`config.mk`:
```
export PLATFORM = asap7
export DESIGN_NAME = r2n_buffer_flat
export DESIGN_NICKNAME = d
export VERILOG_FILES = /design/src/rtl/r2n_buffer_if.sv /design/src/rtl/r2n_buffer.sv /design/src/flat_wrapper.sv
export SDC_FILE = /design/constraint.sdc
export NUM_CORES = 1
export LEC_CHECK = 0
export BUFFER_PORTS_ARGS = -buffer_cell BUFx2_ASAP7_75t_R
export CORE_MARGIN = 1
export CORE_UTILIZATION = 58
export CORNER = BC
export DETAILED_ROUTE_END_ITERATION = 10
export PLACE_DENSITY = 0.82
export SYNTH_ARGS = -nofsm -noshare
export SYNTH_HDL_FRONTEND = slang
export SYNTH_SLANG_ARGS = --single-unit
```
`constraint.sdc`:
```
# times in ps, capacitances in fF
create_clock -name clk -period 420 [get_ports clk]
set_input_delay 105 -clock clk [delete_from_list [all_inputs] [get_ports clk]]
set_output_delay 105 -clock clk [all_outputs]
set_load 2 [all_outputs]
```
`src/rtl/r2n_buffer_if.sv`:
```
// Stream bundle for the ready-to-normal reshaper: blocked beats in, full matrix rows out.
interface r2n_buffer_if #(
  parameter int unsigned WIDTH      = 16,
  parameter int unsigned CHUNK_SIZE = 4,
  parameter int unsigned NUM_CORES  = 2,
  parameter int unsigned ROW        = 8,
  parameter int unsigned COL        = 4
);
  logic                                  in_valid;
  logic                                  in_ready;
  logic [WIDTH*CHUNK_SIZE*NUM_CORES-1:0] in_data;
  logic                                  out_valid;
  logic                                  out_ready;
  logic [WIDTH*COL-1:0]                  out_data;
  logic [$clog2(ROW)-1:0]                out_row_idx;
  logic                                  out_last;
  logic                                  done;

  // Producer of beats and consumer of rows.
  modport master (
    output in_valid, in_data, out_ready,
    input  in_ready, out_valid, out_data, out_row_idx, out_last, done
  );

  // The reshaper itself.
  modport slave (
    input  in_valid, in_data, out_ready,
    output in_ready, out_valid, out_data, out_row_idx, out_last, done
  );
endinterface

```
`src/rtl/r2n_buffer.sv`:
```
// Ready-to-normal reshaper: collects NUM_CORES blocks per beat into a slice of full rows held
// in one of two ping-pong banks, then emits the slice row by row while the other bank fills.
module r2n_buffer #(
  parameter int unsigned WIDTH      = 16,
  parameter int unsigned BLOCK_SIZE = 2,
  parameter int unsigned CHUNK_SIZE = 4,
  parameter int unsigned ROW        = 8,
  parameter int unsigned COL        = 4,
  parameter int unsigned NUM_CORES  = 2
) (
  input  logic        clk,
  input  logic        rst_n,
  r2n_buffer_if.slave bus
);
  localparam int unsigned SliceRows = BLOCK_SIZE * NUM_CORES;
  localparam int unsigned Beats     = COL / BLOCK_SIZE;
  localparam int unsigned Slices    = ROW / SliceRows;
  localparam int unsigned BeatW     = (Beats > 1) ? $clog2(Beats) : 1;
  localparam int unsigned RowW      = (SliceRows > 1) ? $clog2(SliceRows) : 1;
  localparam int unsigned SliceW    = (Slices > 1) ? $clog2(Slices) : 1;
  localparam int unsigned ColW      = (COL > 1) ? $clog2(COL) : 1;
  localparam int unsigned IdxW      = (ROW > 1) ? $clog2(ROW) : 1;

  typedef enum logic [1:0] {BkEmpty, BkFilling, BkFull, BkDraining} bank_st_e;

  bank_st_e             bank_st_q [2];
  bank_st_e             bank_st_d [2];
  logic                 wr_bank_q, wr_bank_d;
  logic                 rd_bank_q, rd_bank_d;
  logic [BeatW-1:0]     beat_q, beat_d;
  logic [RowW-1:0]      row_q, row_d;
  logic [SliceW-1:0]    slice_q, slice_d;
  logic                 out_valid_q, out_valid_d;
  logic                 out_last_q, out_last_d;
  logic [WIDTH*COL-1:0] out_data_q, out_data_d;
  logic [IdxW-1:0]      out_row_idx_q, out_row_idx_d;

  // Slice storage, indexed [bank][slice row][column]; never cleared.
  logic [WIDTH-1:0]     mem_q [2][SliceRows][COL];

  logic                 in_ready;
  logic                 in_hs;
  logic                 wr_last;
  logic                 out_hs;
  logic                 final_hs;
  logic                 start;
  logic                 step;
  logic                 cand_bank;
  logic                 sel_bank;
  logic [RowW-1:0]      sel_row;
  logic [SliceW-1:0]    slice_nxt;
  logic [WIDTH*COL-1:0] row_vec;

  // Write side: accept while the current write bank still has room; advance beat and bank.
  always_comb begin
    in_ready  = (bank_st_q[wr_bank_q] == BkEmpty) || (bank_st_q[wr_bank_q] == BkFilling);
    in_hs     = bus.in_valid && in_ready;
    wr_last   = (beat_q == BeatW'(Beats - 1));
    beat_d    = beat_q;
    wr_bank_d = wr_bank_q;
    if (in_hs) begin
      if (wr_last) begin
        beat_d    = '0;
        wr_bank_d = ~wr_bank_q;
      end else begin
        beat_d = beat_q + 1'b1;
      end
    end
  end

  // Read side: start a slice when idle (or right as the previous one finishes), else step rows.
  always_comb begin
    out_hs    = out_valid_q && bus.out_ready;
    final_hs  = out_hs && out_last_q;
    cand_bank = final_hs ? ~rd_bank_q : rd_bank_q;
    slice_nxt = slice_q;
    if (final_hs) begin
      slice_nxt = (slice_q == SliceW'(Slices - 1)) ? '0 : slice_q + 1'b1;
    end
    start     = (!out_valid_q || final_hs) && (bank_st_q[cand_bank] == BkFull);
    step      = out_hs && !out_last_q;
    sel_bank  = start ? cand_bank : rd_bank_q;
    sel_row   = start ? '0 : row_q + 1'b1;

    row_vec = '0;
    for (int c = 0; c < COL; c++) begin
      row_vec[(COL-1-c)*WIDTH +: WIDTH] = mem_q[sel_bank][sel_row][ColW'(c)];
    end

    rd_bank_d     = cand_bank;
    slice_d       = slice_nxt;
    row_d         = row_q;
    out_valid_d   = out_valid_q;
    out_last_d    = out_last_q;
    out_data_d    = out_data_q;
    out_row_idx_d = out_row_idx_q;
    if (start || step) begin
      row_d       = sel_row;
      out_valid_d = 1'b1;
      out_data_d  = row_vec;
      out_last_d  = (sel_row == RowW'(SliceRows - 1));
      out_row_idx_d = start ? IdxW'(32'(slice_nxt) * SliceRows) : out_row_idx_q + 1'b1;
    end else if (final_hs) begin
      out_valid_d = 1'b0;
      out_last_d  = 1'b0;
    end
  end

  // Per-bank lifecycle: EMPTY -> FILLING -> FULL -> DRAINING -> EMPTY.
  always_comb begin
    for (int b = 0; b < 2; b++) begin
      bank_st_d[b] = bank_st_q[b];
      case (bank_st_q[b])
        BkEmpty: begin
          if (in_hs && (wr_bank_q == 1'(b))) bank_st_d[b] = wr_last ? BkFull : BkFilling;
        end
        BkFilling: begin
          if (in_hs && (wr_bank_q == 1'(b)) && wr_last) bank_st_d[b] = BkFull;
        end
        BkFull: begin
          if (start && (cand_bank == 1'(b))) bank_st_d[b] = BkDraining;
        end
        BkDraining: begin
          if (final_hs && (rd_bank_q == 1'(b))) bank_st_d[b] = BkEmpty;
        end
        default: bank_st_d[b] = BkEmpty;
      endcase
    end
  end

  // Bank state registers.
  always_ff @(posedge clk) begin
    if (!rst_n) begin
      for (int b = 0; b < 2; b++) bank_st_q[b] <= BkEmpty;
    end else begin
      for (int b = 0; b < 2; b++) bank_st_q[b] <= bank_st_d[b];
    end
  end

  // Counters, bank pointers and registered output row.
  always_ff @(posedge clk) begin
    if (!rst_n) begin
      wr_bank_q     <= 1'b0;
      rd_bank_q     <= 1'b0;
      beat_q        <= '0;
      row_q         <= '0;
      slice_q       <= '0;
      out_valid_q   <= 1'b0;
      out_last_q    <= 1'b0;
      out_data_q    <= '0;
      out_row_idx_q <= '0;
    end else begin
      wr_bank_q     <= wr_bank_d;
      rd_bank_q     <= rd_bank_d;
      beat_q        <= beat_d;
      row_q         <= row_d;
      slice_q       <= slice_d;
      out_valid_q   <= out_valid_d;
      out_last_q    <= out_last_d;
      out_data_q    <= out_data_d;
      out_row_idx_q <= out_row_idx_d;
    end
  end

  // Scatter each block element (r,c) of core k into its slice row and column.
  always_ff @(posedge clk) begin
    if (in_hs) begin
      for (int k = 0; k < NUM_CORES; k++) begin
        for (int r = 0; r < BLOCK_SIZE; r++) begin
          for (int c = 0; c < BLOCK_SIZE; c++) begin
            mem_q[wr_bank_q][RowW'(k*BLOCK_SIZE + r)][ColW'(32'(beat_q)*BLOCK_SIZE + c)] <=
              bus.in_data[((NUM_CORES-1-k)*CHUNK_SIZE + CHUNK_SIZE-1-(r*BLOCK_SIZE+c))*WIDTH
                          +: WIDTH];
          end
        end
      end
    end
  end

  assign bus.in_ready    = in_ready;
  assign bus.out_valid   = out_valid_q;
  assign bus.out_data    = out_data_q;
  assign bus.out_row_idx = out_row_idx_q;
  assign bus.out_last    = out_last_q;
  assign bus.done        = out_hs && (out_row_idx_q == IdxW'(ROW - 1));
endmodule
```
`src/flat_wrapper.sv`:
```
// flat-port wrapper written by rule: the top's interface ports become plain ports
module r2n_buffer_flat 
#(
  parameter int unsigned WIDTH      = 16,
  parameter int unsigned BLOCK_SIZE = 2,
  parameter int unsigned CHUNK_SIZE = 4,
  parameter int unsigned ROW        = 8,
  parameter int unsigned COL        = 4,
  parameter int unsigned NUM_CORES  = 2
)
  (clk, rst_n, bus_in_valid, bus_in_data, bus_out_ready, bus_in_ready, bus_out_valid, bus_out_data, bus_out_row_idx, bus_out_last, bus_done);
  r2n_buffer_if #(.WIDTH(WIDTH), .CHUNK_SIZE(CHUNK_SIZE), .NUM_CORES(NUM_CORES), .ROW(ROW), .COL(COL)) bus_i ();
  input  logic clk;
  input  logic rst_n;
  input wire logic [$bits(bus_i.in_valid)-1:0] bus_in_valid;
  input wire logic [$bits(bus_i.in_data)-1:0] bus_in_data;
  input wire logic [$bits(bus_i.out_ready)-1:0] bus_out_ready;
  output wire logic [$bits(bus_i.in_ready)-1:0] bus_in_ready;
  output wire logic [$bits(bus_i.out_valid)-1:0] bus_out_valid;
  output wire logic [$bits(bus_i.out_data)-1:0] bus_out_data;
  output wire logic [$bits(bus_i.out_row_idx)-1:0] bus_out_row_idx;
  output wire logic [$bits(bus_i.out_last)-1:0] bus_out_last;
  output wire logic [$bits(bus_i.done)-1:0] bus_done;
  assign bus_i.in_valid = bus_in_valid;
  assign bus_i.in_data = bus_in_data;
  assign bus_i.out_ready = bus_out_ready;
  assign bus_in_ready = bus_i.in_ready;
  assign bus_out_valid = bus_i.out_valid;
  assign bus_out_data = bus_i.out_data;
  assign bus_out_row_idx = bus_i.out_row_idx;
  assign bus_out_last = bus_i.out_last;
  assign bus_done = bus_i.done;
  r2n_buffer #(.WIDTH(WIDTH), .BLOCK_SIZE(BLOCK_SIZE), .CHUNK_SIZE(CHUNK_SIZE), .ROW(ROW), .COL(COL), .NUM_CORES(NUM_CORES)) u_core (.clk(clk), .rst_n(rst_n), .bus(bus_i));
endmodule
```
==> flow_metrics.py, run 1 <==
metrics = {
    "run_status": {
        "status": "complete, no violations",
    },
    "yosys": {
        "netlist_instances": 1481,
        "yosysSeqAreaShare_pct": 45.5,
        "netlist_area_sq_um": 195,
        "synth_area_leader_cell": "DFFHQNx1",
        "yosys-top-cells-area": "DFFHQNx1, AO21x1, NOR2x1, NAND2x1, BUFx2",
        "synth-seq-cells": 304,
        "synth.distinct_cells": 34,
        "synth_ff_type": "DFFHQNx1",
        "syn-mean-instance-area_sq_um": 0.131,
        "yosysTopAreaCellShare_pct": 45.5,
        "synth_warnings": 1,
        "async_flop_share_pct": 0,
    },
    "sta": {
        "setup_viol": 0,
        "period_share_pct": 78.9,
        "fin_setup_tns_ps": 0,
        "rsz0062_at_grt": "no",
        "hold_viol_final": 0,
        "max_freq_mhz": 3020,
        "drv_slew": 0,
        "fin_worst_skew_ps": 4.85,
        "worst_slew_pin_slew_ps": 170,
        "slew_headroom_pct": 46.7,
        "min_period_ps": 331,
    },
    "setup_path": {
        "cpPeakStageDelay_ps": 63,
        "critPathLaunchType": "flop",
        "required_ps": 485,
        "critical_path_buf_inv_count": 2,
        "crit_fanout": 46,
        "crit_chain": "INVx4, AND3x1, OR2x2, AO21x2, AND2x4, BUFx6f, NAND2x1, AO33x2, AO222x2",
        "slowest_stage": "DFFHQNx1",
        "cpLargestDelayFamily": "simple AND/OR/NAND/NOR gates",
        "critPathKind": "flop to flop",
        "crit_arrival_ps": 397,
        "critPathCaptureType": "flop",
    },
    "die": {
        "ioPinCount": 203,
        "die_y_um": 20.3,
        "core_sq_um": 330,
        "initial_core_util_pct": 59.0,
        "dieArea_sq_um": 413,
        "fp.dieW_um": 20.3,
        "core.rowCount": 67,
    },
    "clock_tree": {
        "clockRootBuffer": "BUFx4",
        "cts-buffers-inserted": 35,
        "clock_latency_ps": 71,
        "cts-resized-gates": 0,
        "h-tree-depth": 2,
        "clockBufferDepth": 3,
        "cts_tree": "done",
        "path_clk_slew_ps": 12,
        "cts_setup_buffers": 0,
        "cts_sinks": 304,
        "cts_hold_buf": 0,
    },
    "worst_hold_path": {
        "hp-class": "flop to flop",
    },
    "power": {
        "fin_total_pwr_uw": 5420,
        "p_leak_uw": 0.129,
        "power_density_mw_per_mm2": 25600,
        "max-vdd-ir-drop_v": 0.00525,
    },
    "cells_and_area": {
        "drive_gt1_share_pct": 27.1,
        "layout.nets": 1730,
        "diodes": 0,
        "post-route-util_pct": 64.2,
        "syn_to_final_growth_pct": 8.81,
        "fin_area_sq_um": 212,
    },
    "placement": {
        "dpl_cell_area_sq_um": 204,
        "place_congestion": 0.599,
        "dp_hpwl_um": 3030,
        "port_buffers": 170,
    },
    "routing": {
        "drtIter0Drc": 535,
        "drcViolationCount": 0,
        "firstDrtPassIters": 4,
        "drt-wirelength-per-cell_um": 2.41,
        "drt-total-wl_um": 4230,
        "antenna_left": 0,
        "via_per_inst": 7.69,
        "vias": 13484,
    },
    "global_route": {
        "grt_max_degree": 57,
        "grt_overflow": 0,
        "grt_pass1_wl_um": 6440,
        "track_usage_pct": 12.1,
        "grt_pass1_vias": 12185,
    },
    "job": {
        "cap_violations": 0,
    },
}
[where the power goes]
part	leakage, uW	switching (uW)	total (uW)	internal (uW)
Sequential	0.0474	415	2500	2090
Clock	0.00652	376	833	457
Combinational	0.0752	1040	2080	1050
[path summary, 6_finish.rpt]
kind                             start                      end  slack, ps  cells after the start
setup reg to reg  u_core.bus.out_valid  u_core.bus.out_data[46]         89                      9
hold reg to reg   u_core.mem_q[1][188]     u_core.mem_q[1][188]         45                      2
setup / recovery  u_core.bus.out_valid  u_core.bus.out_data[46]         89                      9
hold / removal    u_core.mem_q[1][188]     u_core.mem_q[1][188]         45                      2
[cell families after synthesis]
logic type             after synthesis  synth area share, %
buffers and inverters              219                 7.65
AO/OA/AOI/OAI                      473                 24.8
other                                1               0.0225
XOR/XNOR                             4                0.329
AND/OR/NAND/NOR                    480                 21.6
flip-flops                         304                 45.5
[state kept, by name, indices dropped and copies added (netlist names), named ones only]
register	count
u_core.bank_st_q	4
u_core.bus.out_last	1
u_core.bus.out_valid	1
u_core.bus.out_row_idx	3
u_core.slice_q	1
u_core.rd_bank_q	1
u_core.mem_q	256
u_core.row_q	2
u_core.wr_bank_q	1
u_core.beat_q	1
u_core.bus.out_data	32
[synth_stat cells, types with 2 or more instances]
cell type,number
AO221x1,13
AND2x2,79
BUFx3,8
OAI21x1,17
BUFx6f,2
AO222x2,19
NAND2x1,139
XNOR2x2,2
NOR2x1,235
OA211x2,30
DFFHQNx1,304
AO21x1,315
OA21x2,23
AO33x2,19
AO32x1,14
OR3x1,10
INVx1,72
AOI21x1,2
AND3x1,10
XOR2x2,2
OAI22x1,19
AND4x1,2
BUFx12f,4
BUFx2,131
[layout by cell type (no fill, tap or decap), types with 2 or more instances in the layout]
master,netlist,final
AND2x2,79,79
AND3x1,10,8
AND3x4,0,2
AND4x1,2,2
AO21x1,315,314
AO21x2,1,2
AO221x1,13,13
AO222x2,19,19
AO32x1,14,14
AO33x2,19,19
AOI21x1,2,2
BUFx2,131,186
BUFx3,8,12
BUFx4,0,5
BUFx4f,0,4
BUFx6f,2,12
BUFx8,0,32
DFFHQNx1,304,304
INVx1,72,72
NAND2x1,139,138
NOR2x1,235,235
OA211x2,30,30
OA21x2,23,23
OAI21x1,17,17
OAI22x1,19,19
OR3x1,10,10
TIELOx1,1,32
XNOR2x2,2,2
XOR2x2,2,2
[per-layer routing]
layer | track usage, % | vias up | wire (um)
M7 | 0 | - | 0
M6 | 0 | 0 | 0
M5 | 3.46 | 0 | 184
M4 | 3.70 | 167 | 565
M3 | 22.6 | 942 | 1870
M2 | 29.9 | 7210 | 1610
M1 | - | 5165 | -
[area by class of cell]
class | instances | area [sq um]
timing repair buffer | 194 | 15.2
tap | 134 | 3.91
fill | 1702 | 118
clock buffer | 58 | 7.98
multi-input combinational | 957 | 91.4
tie | 32 | 1.40
sequential | 304 | 88.6
inverter | 74 | 3.30
[worst register-to-register path: stages, from the launching register on]
cell	delay, ps
DFFHQNx1	63
INVx4	13
AND3x1	30
OR2x2	24
AO21x2	21
AND2x4	39
BUFx6f	54
NAND2x1	24
AO33x2	30
AO222x2	29
[metrics by stage]
stage	setup WS, ps	instances	hold WS, ps
2_1_floorplan	107	1512	43.6
3_3_place_gp	49.3	1695	44.5
3_5_place_dp	44.7	1695	44.7
4_1_cts	107	1753	45.4
5_1_grt	88.6	1753	44.0
6_report	88.6	1753	45.4
No activity file was read; power rests on OpenSTA's default activity.
==> run 2, diff against run 1 <==
--- a/config.mk
+++ b/config.mk
@@ -7,10 +7,10 @@
 export LEC_CHECK = 0
 export BUFFER_PORTS_ARGS = -buffer_cell BUFx2_ASAP7_75t_R
 export CORE_MARGIN = 1
-export CORE_UTILIZATION = 58
+export CORE_UTILIZATION = 53
 export CORNER = BC
 export DETAILED_ROUTE_END_ITERATION = 10
-export PLACE_DENSITY = 0.82
+export PLACE_DENSITY = 0.79
 export SYNTH_ARGS = -nofsm -noshare
 export SYNTH_HDL_FRONTEND = slang
 export SYNTH_SLANG_ARGS = --single-unit
==> constraint.sdc (replaced) <==
# times in ps, capacitances in fF
create_clock -name clk -period 283 [get_ports clk]
set_input_delay 70.75 -clock clk [delete_from_list [all_inputs] [get_ports clk]]
set_output_delay 70.75 -clock clk [all_outputs]
set_load 2 [all_outputs]
==> run 2 against run 1 <==
Effect of this change:
- via count rose by 0.62%
- setup slack got worse by 79 ps
- clock skew rose by 0.16 ps
- total power rose by 53%
- critical path depth did not move
==> flow_metrics.py, run 2 (synthesized netlist as in run 1, its figures left out) <==
metrics = {
    "cells_and_area": {
        "post-route-util_pct": 60.5,
        "largest_register": "u_core.mem_q",
        "drive_gt1_share_pct": 29.0,
        "layout.nets": 1774,
        "largest_register_ffs": 256,
        "syn_to_final_growth_pct": 12.2,
        "diodes": 0,
        "final_cell_mix": "AO21x1, DFFHQNx1, NOR2x1",
        "layout_commonest_cell": "AO21x1",
    },
    "sta": {
        "min_period_ps": 273,
        "fin_worst_skew_ps": 5.01,
        "worst_slew_pin_slew_ps": 96.2,
        "hold_viol_final": 0,
        "rsz0062_at_grt": "no",
        "drv_slew": 0,
        "period_share_pct": 96.6,
        "slew_headroom_pct": 69.9,
        "setup_viol": 0,
        "max_freq_mhz": 3660,
    },
    "power": {
        "p_leak_uw": 0.138,
        "seqPwrFrac_pct": 44.5,
        "p_switching_uw": 2730,
        "max-vdd-ir-drop_v": 0.00781,
        "combPwrFrac_pct": 39.2,
        "fin_total_pwr_uw": 8270,
        "internal_power_uw": 5540,
        "p_sw_share_pct": 33.0,
        "power_density_mw_per_mm2": 37900,
        "p_clk_share_pct": 16.3,
    },
    "setup_path": {
        "reg2reg_slack_ps": 10,
        "critPathCaptureType": "flop",
        "critPathKind": "flop to flop",
        "critical_path_buf_inv_count": 2,
        "crit_arrival_ps": 341,
        "cpPeakStageDelay_ps": 56,
        "cpLargestDelayFamily": "compound AO/OA/AOI/OAI gates",
        "crit_fanout": 13,
        "slowest_stage": "DFFHQNx1",
        "crit_chain": "INVx4, AND4x2, OR3x2, AO21x2, AND2x4, BUFx3, NAND2x1, AO33x2, AO222x2",
        "critPathLaunchType": "flop",
        "required_ps": 350,
    },
    "global_route": {
        "track_usage_pct": 11.2,
        "grt_overflow": 0,
        "grt_pass1_wl_um": 6540,
        "grt_max_degree": 45,
        "grt_pass1_vias": 12393,
    },
    "clock_tree": {
        "cts_sinks": 304,
        "cts_hold_buf": 0,
        "clockRootBuffer": "BUFx4",
        "cts-buffers-inserted": 36,
        "clock_latency_ps": 71,
        "cts-resized-gates": 0,
        "path_clk_slew_ps": 12,
        "clockBufferDepth": 3,
        "h-tree-depth": 2,
        "cts_setup_buffers": 0,
        "cts_tree": "done",
    },
    "routing": {
        "via_per_inst": 7.53,
        "drcViolationCount": 0,
        "drt-wirelength-per-cell_um": 2.37,
        "firstDrtPassIters": 6,
        "vias": 13568,
        "drt-total-wl_um": 4280,
        "antenna_left": 0,
        "drtIter0Drc": 369,
    },
    "die": {
        "core.rowCount": 70,
        "fp.dieW_um": 21.2,
        "core_sq_um": 361,
        "dieArea_sq_um": 448,
        "die_y_um": 21.2,
        "ioPinCount": 203,
        "initial_core_util_pct": 53.9,
    },
    "placement": {
        "port_buffers": 170,
        "place_congestion": 0.575,
        "dp_hpwl_um": 3100,
    },
    "run_status": {
        "status": "complete, no violations",
    },
    "job": {
        "cap_violations": 0,
    },
    "worst_hold_path": {
        "hp-class": "primary input to flop",
    },
}
## run 2: cell types whose count changed in the layout (fill, tap and decap cells not counted), sizes merged
cell / delta
BUF: +44
## run 2: metal layers
metal	routed length, um	global-route usage (%)
M2	1690	27.8
M3	1940	21.1
M4	507	3.54
M5	134	2.60
M6	0	0
M7	0	0
## run 2: layout make-up
type	count	area [sq um]
Fill cell	1851	143
Multi-Input combinational cell	957	91.4
Sequential cell	304	88.6
Timing Repair Buffer	237	20.8
Clock buffer	59	8.85
Tap cell	140	4.08
Inverter	74	3.30
Tie cell	32	1.40
## run 2: worst paths after layout
check                            endpoint            startpoint  cells past startpoint
setup / recovery  u_core.bus.out_data[59]  u_core.bus.out_valid                      9
hold / removal       u_core.mem_q[0][167]       bus_in_data[71]                      2
setup reg to reg  u_core.bus.out_data[59]  u_core.bus.out_valid                      9
hold reg to reg      u_core.mem_q[1][164]  u_core.mem_q[1][164]                      2
## run 2: power by group through the flow
stage | registers [uW] | logic [uW] | clock network, uW
floorplan | 3660 | 2800 | 0
global placement | 3730 | 3170 | 0
detailed placement | 3720 | 3220 | 0
CTS | 3680 | 3230 | 1360
global route | 3720 | 3370 | 1410
finish | 3680 | 3240 | 1350
## run 2: through the flow
step	hold WS, ps	cell area [sq um]	worst slack [ps]	instances	TNS, ps
finish	13.1	218	9.76	1803	0
global route	9.71	218	5.98	1803	0
global placement	44.6	210	-20.6	1744	-482
floorplan	43.6	196	3.78	1512	0
detailed placement	44.7	210	-22.1	1744	-531
CTS	10.7	218	12.2	1803	0
==> run 3, diff against run 2 <==
--- a/config.mk
+++ b/config.mk
@@ -10,7 +10,7 @@
 export CORE_UTILIZATION = 53
 export CORNER = BC
 export DETAILED_ROUTE_END_ITERATION = 10
-export PLACE_DENSITY = 0.79
+export PLACE_DENSITY = 0.76
 export SYNTH_ARGS = -nofsm -noshare
 export SYNTH_HDL_FRONTEND = slang
 export SYNTH_SLANG_ARGS = --single-unit
==> run 3 against run 2 <==
Effect of this change:
- clock power down 6%
- highest routed layer unchanged
- via count down 1.1%
- critical path depth decreased by 1
- combinational power about the same
- die area unchanged
- sequential share of layout area grew 0.16 points
- global-route usage is 0.058 points lower
==> flow_metrics.py, run 3 (synthesized netlist as in run 1, its figures left out) <==
metrics = {
    "clock_tree": {
        "cts_tree": "done",
        "cts_sinks": 304,
        "cts-buffers-inserted": 36,
        "cts_hold_buf": 0,
        "cts-resized-gates": 0,
        "cts_setup_buffers": 0,
        "clockBufferDepth": 3,
        "h-tree-depth": 2,
        "clock_latency_ps": 71,
        "clockRootBuffer": "BUFx4",
        "path_clk_slew_ps": 12,
    },
    "setup_path": {
        "critPathLaunchType": "flop",
        "slowest_stage": "DFFHQNx1",
        "reg2reg_slack_ps": 14,
        "crit_chain": "BUFx3, OR3x1, OA21x2, AO21x2, BUFx6f, OA211x2, OA21x2, AO221x1",
        "r2r-start": "u_core.bus.out_valid",
        "crit_fanout": 39,
        "critPathKind": "flop to flop",
        "timing.rr.end": "u_core.bus.out_data[53]",
        "critical_path_buf_inv_count": 2,
        "worst_path_most_repeated_cell": "OA21x2",
        "crit_arrival_ps": 335,
        "required_ps": 349,
        "cpLargestDelayFamily": "compound AO/OA/AOI/OAI gates",
        "rr_worst_depth": 8,
        "cpPeakStageDelay_ps": 54,
        "critPathCaptureType": "flop",
    },
    "sta": {
        "holdWs_ps": 13.9,
        "fin_worst_skew_ps": 4.76,
        "min_period_ps": 269,
        "period_share_pct": 95.1,
        "worst_slew_pin_slew_ps": 145,
        "drv_slew": 0,
        "max_freq_mhz": 3720,
        "slew_headroom_pct": 54.8,
        "rsz0062_at_grt": "no",
        "fin_setup_tns_ps": 0,
        "hold_viol_final": 0,
        "setup_viol": 0,
    },
    "global_route": {
        "track_usage_pct": 11.2,
        "grt_pass1_wl_um": 6520,
        "grt_pass1_vias": 12451,
        "grt_max_degree": 73,
        "grt_overflow": 0,
    },
    "routing": {
        "drcViolationCount": 0,
        "drt-wirelength-per-cell_um": 2.34,
        "antenna_left": 0,
        "via_per_inst": 7.43,
        "drt-total-wl_um": 4220,
        "firstDrtPassIters": 4,
        "drtIter0Drc": 393,
        "vias": 13418,
    },
    "worst_hold_path": {
        "hp-class": "primary input to flop",
        "hold-path-cell-count": 2,
        "holdCritStartpoint": "bus_in_data[99]",
        "min_to": "u_core.mem_q[0][227]",
    },
    "cells_and_area": {
        "seq_area_sq_um": 88.6,
        "layout_commonest_cell": "AO21x1",
        "diodes": 0,
        "largest_register": "u_core.mem_q",
        "drive_gt1_share_pct": 29.1,
        "multi_input_area_sq_um": 91.4,
        "final_cell_mix": "AO21x1, DFFHQNx1, NOR2x1",
        "largest_register_ffs": 256,
        "fin_area_sq_um": 218,
        "syn_to_final_growth_pct": 11.8,
        "finalNonFillerCells": 1805,
        "layout.nets": 1776,
        "fill_cells": 1961,
    },
    "power": {
        "p_switching_uw": 2720,
        "max-vdd-ir-drop_v": 0.00855,
        "power_density_mw_per_mm2": 37700,
        "combPwrFrac_pct": 39.6,
        "p_clk_share_pct": 15.5,
        "internal_power_uw": 5480,
        "seqPwrFrac_pct": 44.9,
        "p_leak_uw": 0.136,
        "p_sw_share_pct": 33.2,
    },
    "die": {
        "ioPinCount": 203,
        "core.rowCount": 70,
        "fp.dieW_um": 21.2,
        "die_y_um": 21.2,
        "dieArea_sq_um": 448,
        "initial_core_util_pct": 53.9,
        "core_sq_um": 361,
    },
    "run_status": {
        "status": "complete, no violations",
    },
    "placement": {
        "dp_hpwl_um": 3110,
        "place_congestion": 0.575,
        "dpl_cell_area_sq_um": 209,
        "port_buffers": 170,
        "placed_cells": 1746,
    },
    "job": {
        "cap_violations": 0,
    },
}
==> run 3: worst max path at each step <==
| stage | start | slack, ps | cells past startpoint | endpoint |
|---|---|---|---|---|
| global route | u_core.bus.out_valid | 6 | 4 | bus_done |
| finish | u_core.bus.out_valid | 14 | 8 | u_core.bus.out_data[53] |
| floorplan | bus_out_ready | 4 | 10 | u_core.bus.out_data[47] |
| global placement | bus_out_ready | -19 | 11 | u_core.bus.out_data[58] |
| CTS | u_core.bus.out_valid | 11 | 4 | bus_done |
| detailed placement | bus_out_ready | -23 | 11 | u_core.bus.out_data[58] |
==> run 3: power by group through the flow <==
stage	combinational, uW	sequential (uW)	clock (uW)
3_5_place_dp	3230	3730	0
6_report	3250	3680	1270
3_3_place_gp	3190	3730	0
4_1_cts	3240	3680	1280
5_1_grt	3390	3720	1340
2_1_floorplan	2800	3660	0
==> run 3: metal layers <==
layer / up-vias / part of all wire [%] / global-route usage [%] / routed length (um)
M2: 7143 / 40 / 27.5 / 1690
M7: - / 0 / 0 / 0
M4: 180 / 11 / 3.04 / 461
M6: 0 / 0 / 0 / 0
M1: 5257 / - / - / -
M5: 0 / 4.0 / 3.17 / 171
M3: 838 / 45 / 21.1 / 1900
==> run 3: per-stage QoR <==
stage          power [uW]  setup WS (ps)  utilization [%]
4_1_cts              8200           11.5             60.2
6_report             8200           13.8             60.2
3_5_place_dp         6950          -22.5             57.9
2_1_floorplan        6460           3.78                -
3_3_place_gp         6920          -19.0             57.9
5_1_grt              8450           6.30             60.2
==> run 3: area by class of cell <==
type	instances	area share [%]
Clock inverter	2	0.0670
Inverter	74	1.51
Sequential cell	304	40.7
Multi-Input combinational cell	957	42.0
Timing Repair Buffer	239	9.38
Tap cell	140	1.88
Clock buffer	57	3.77
Tie cell	32	0.643
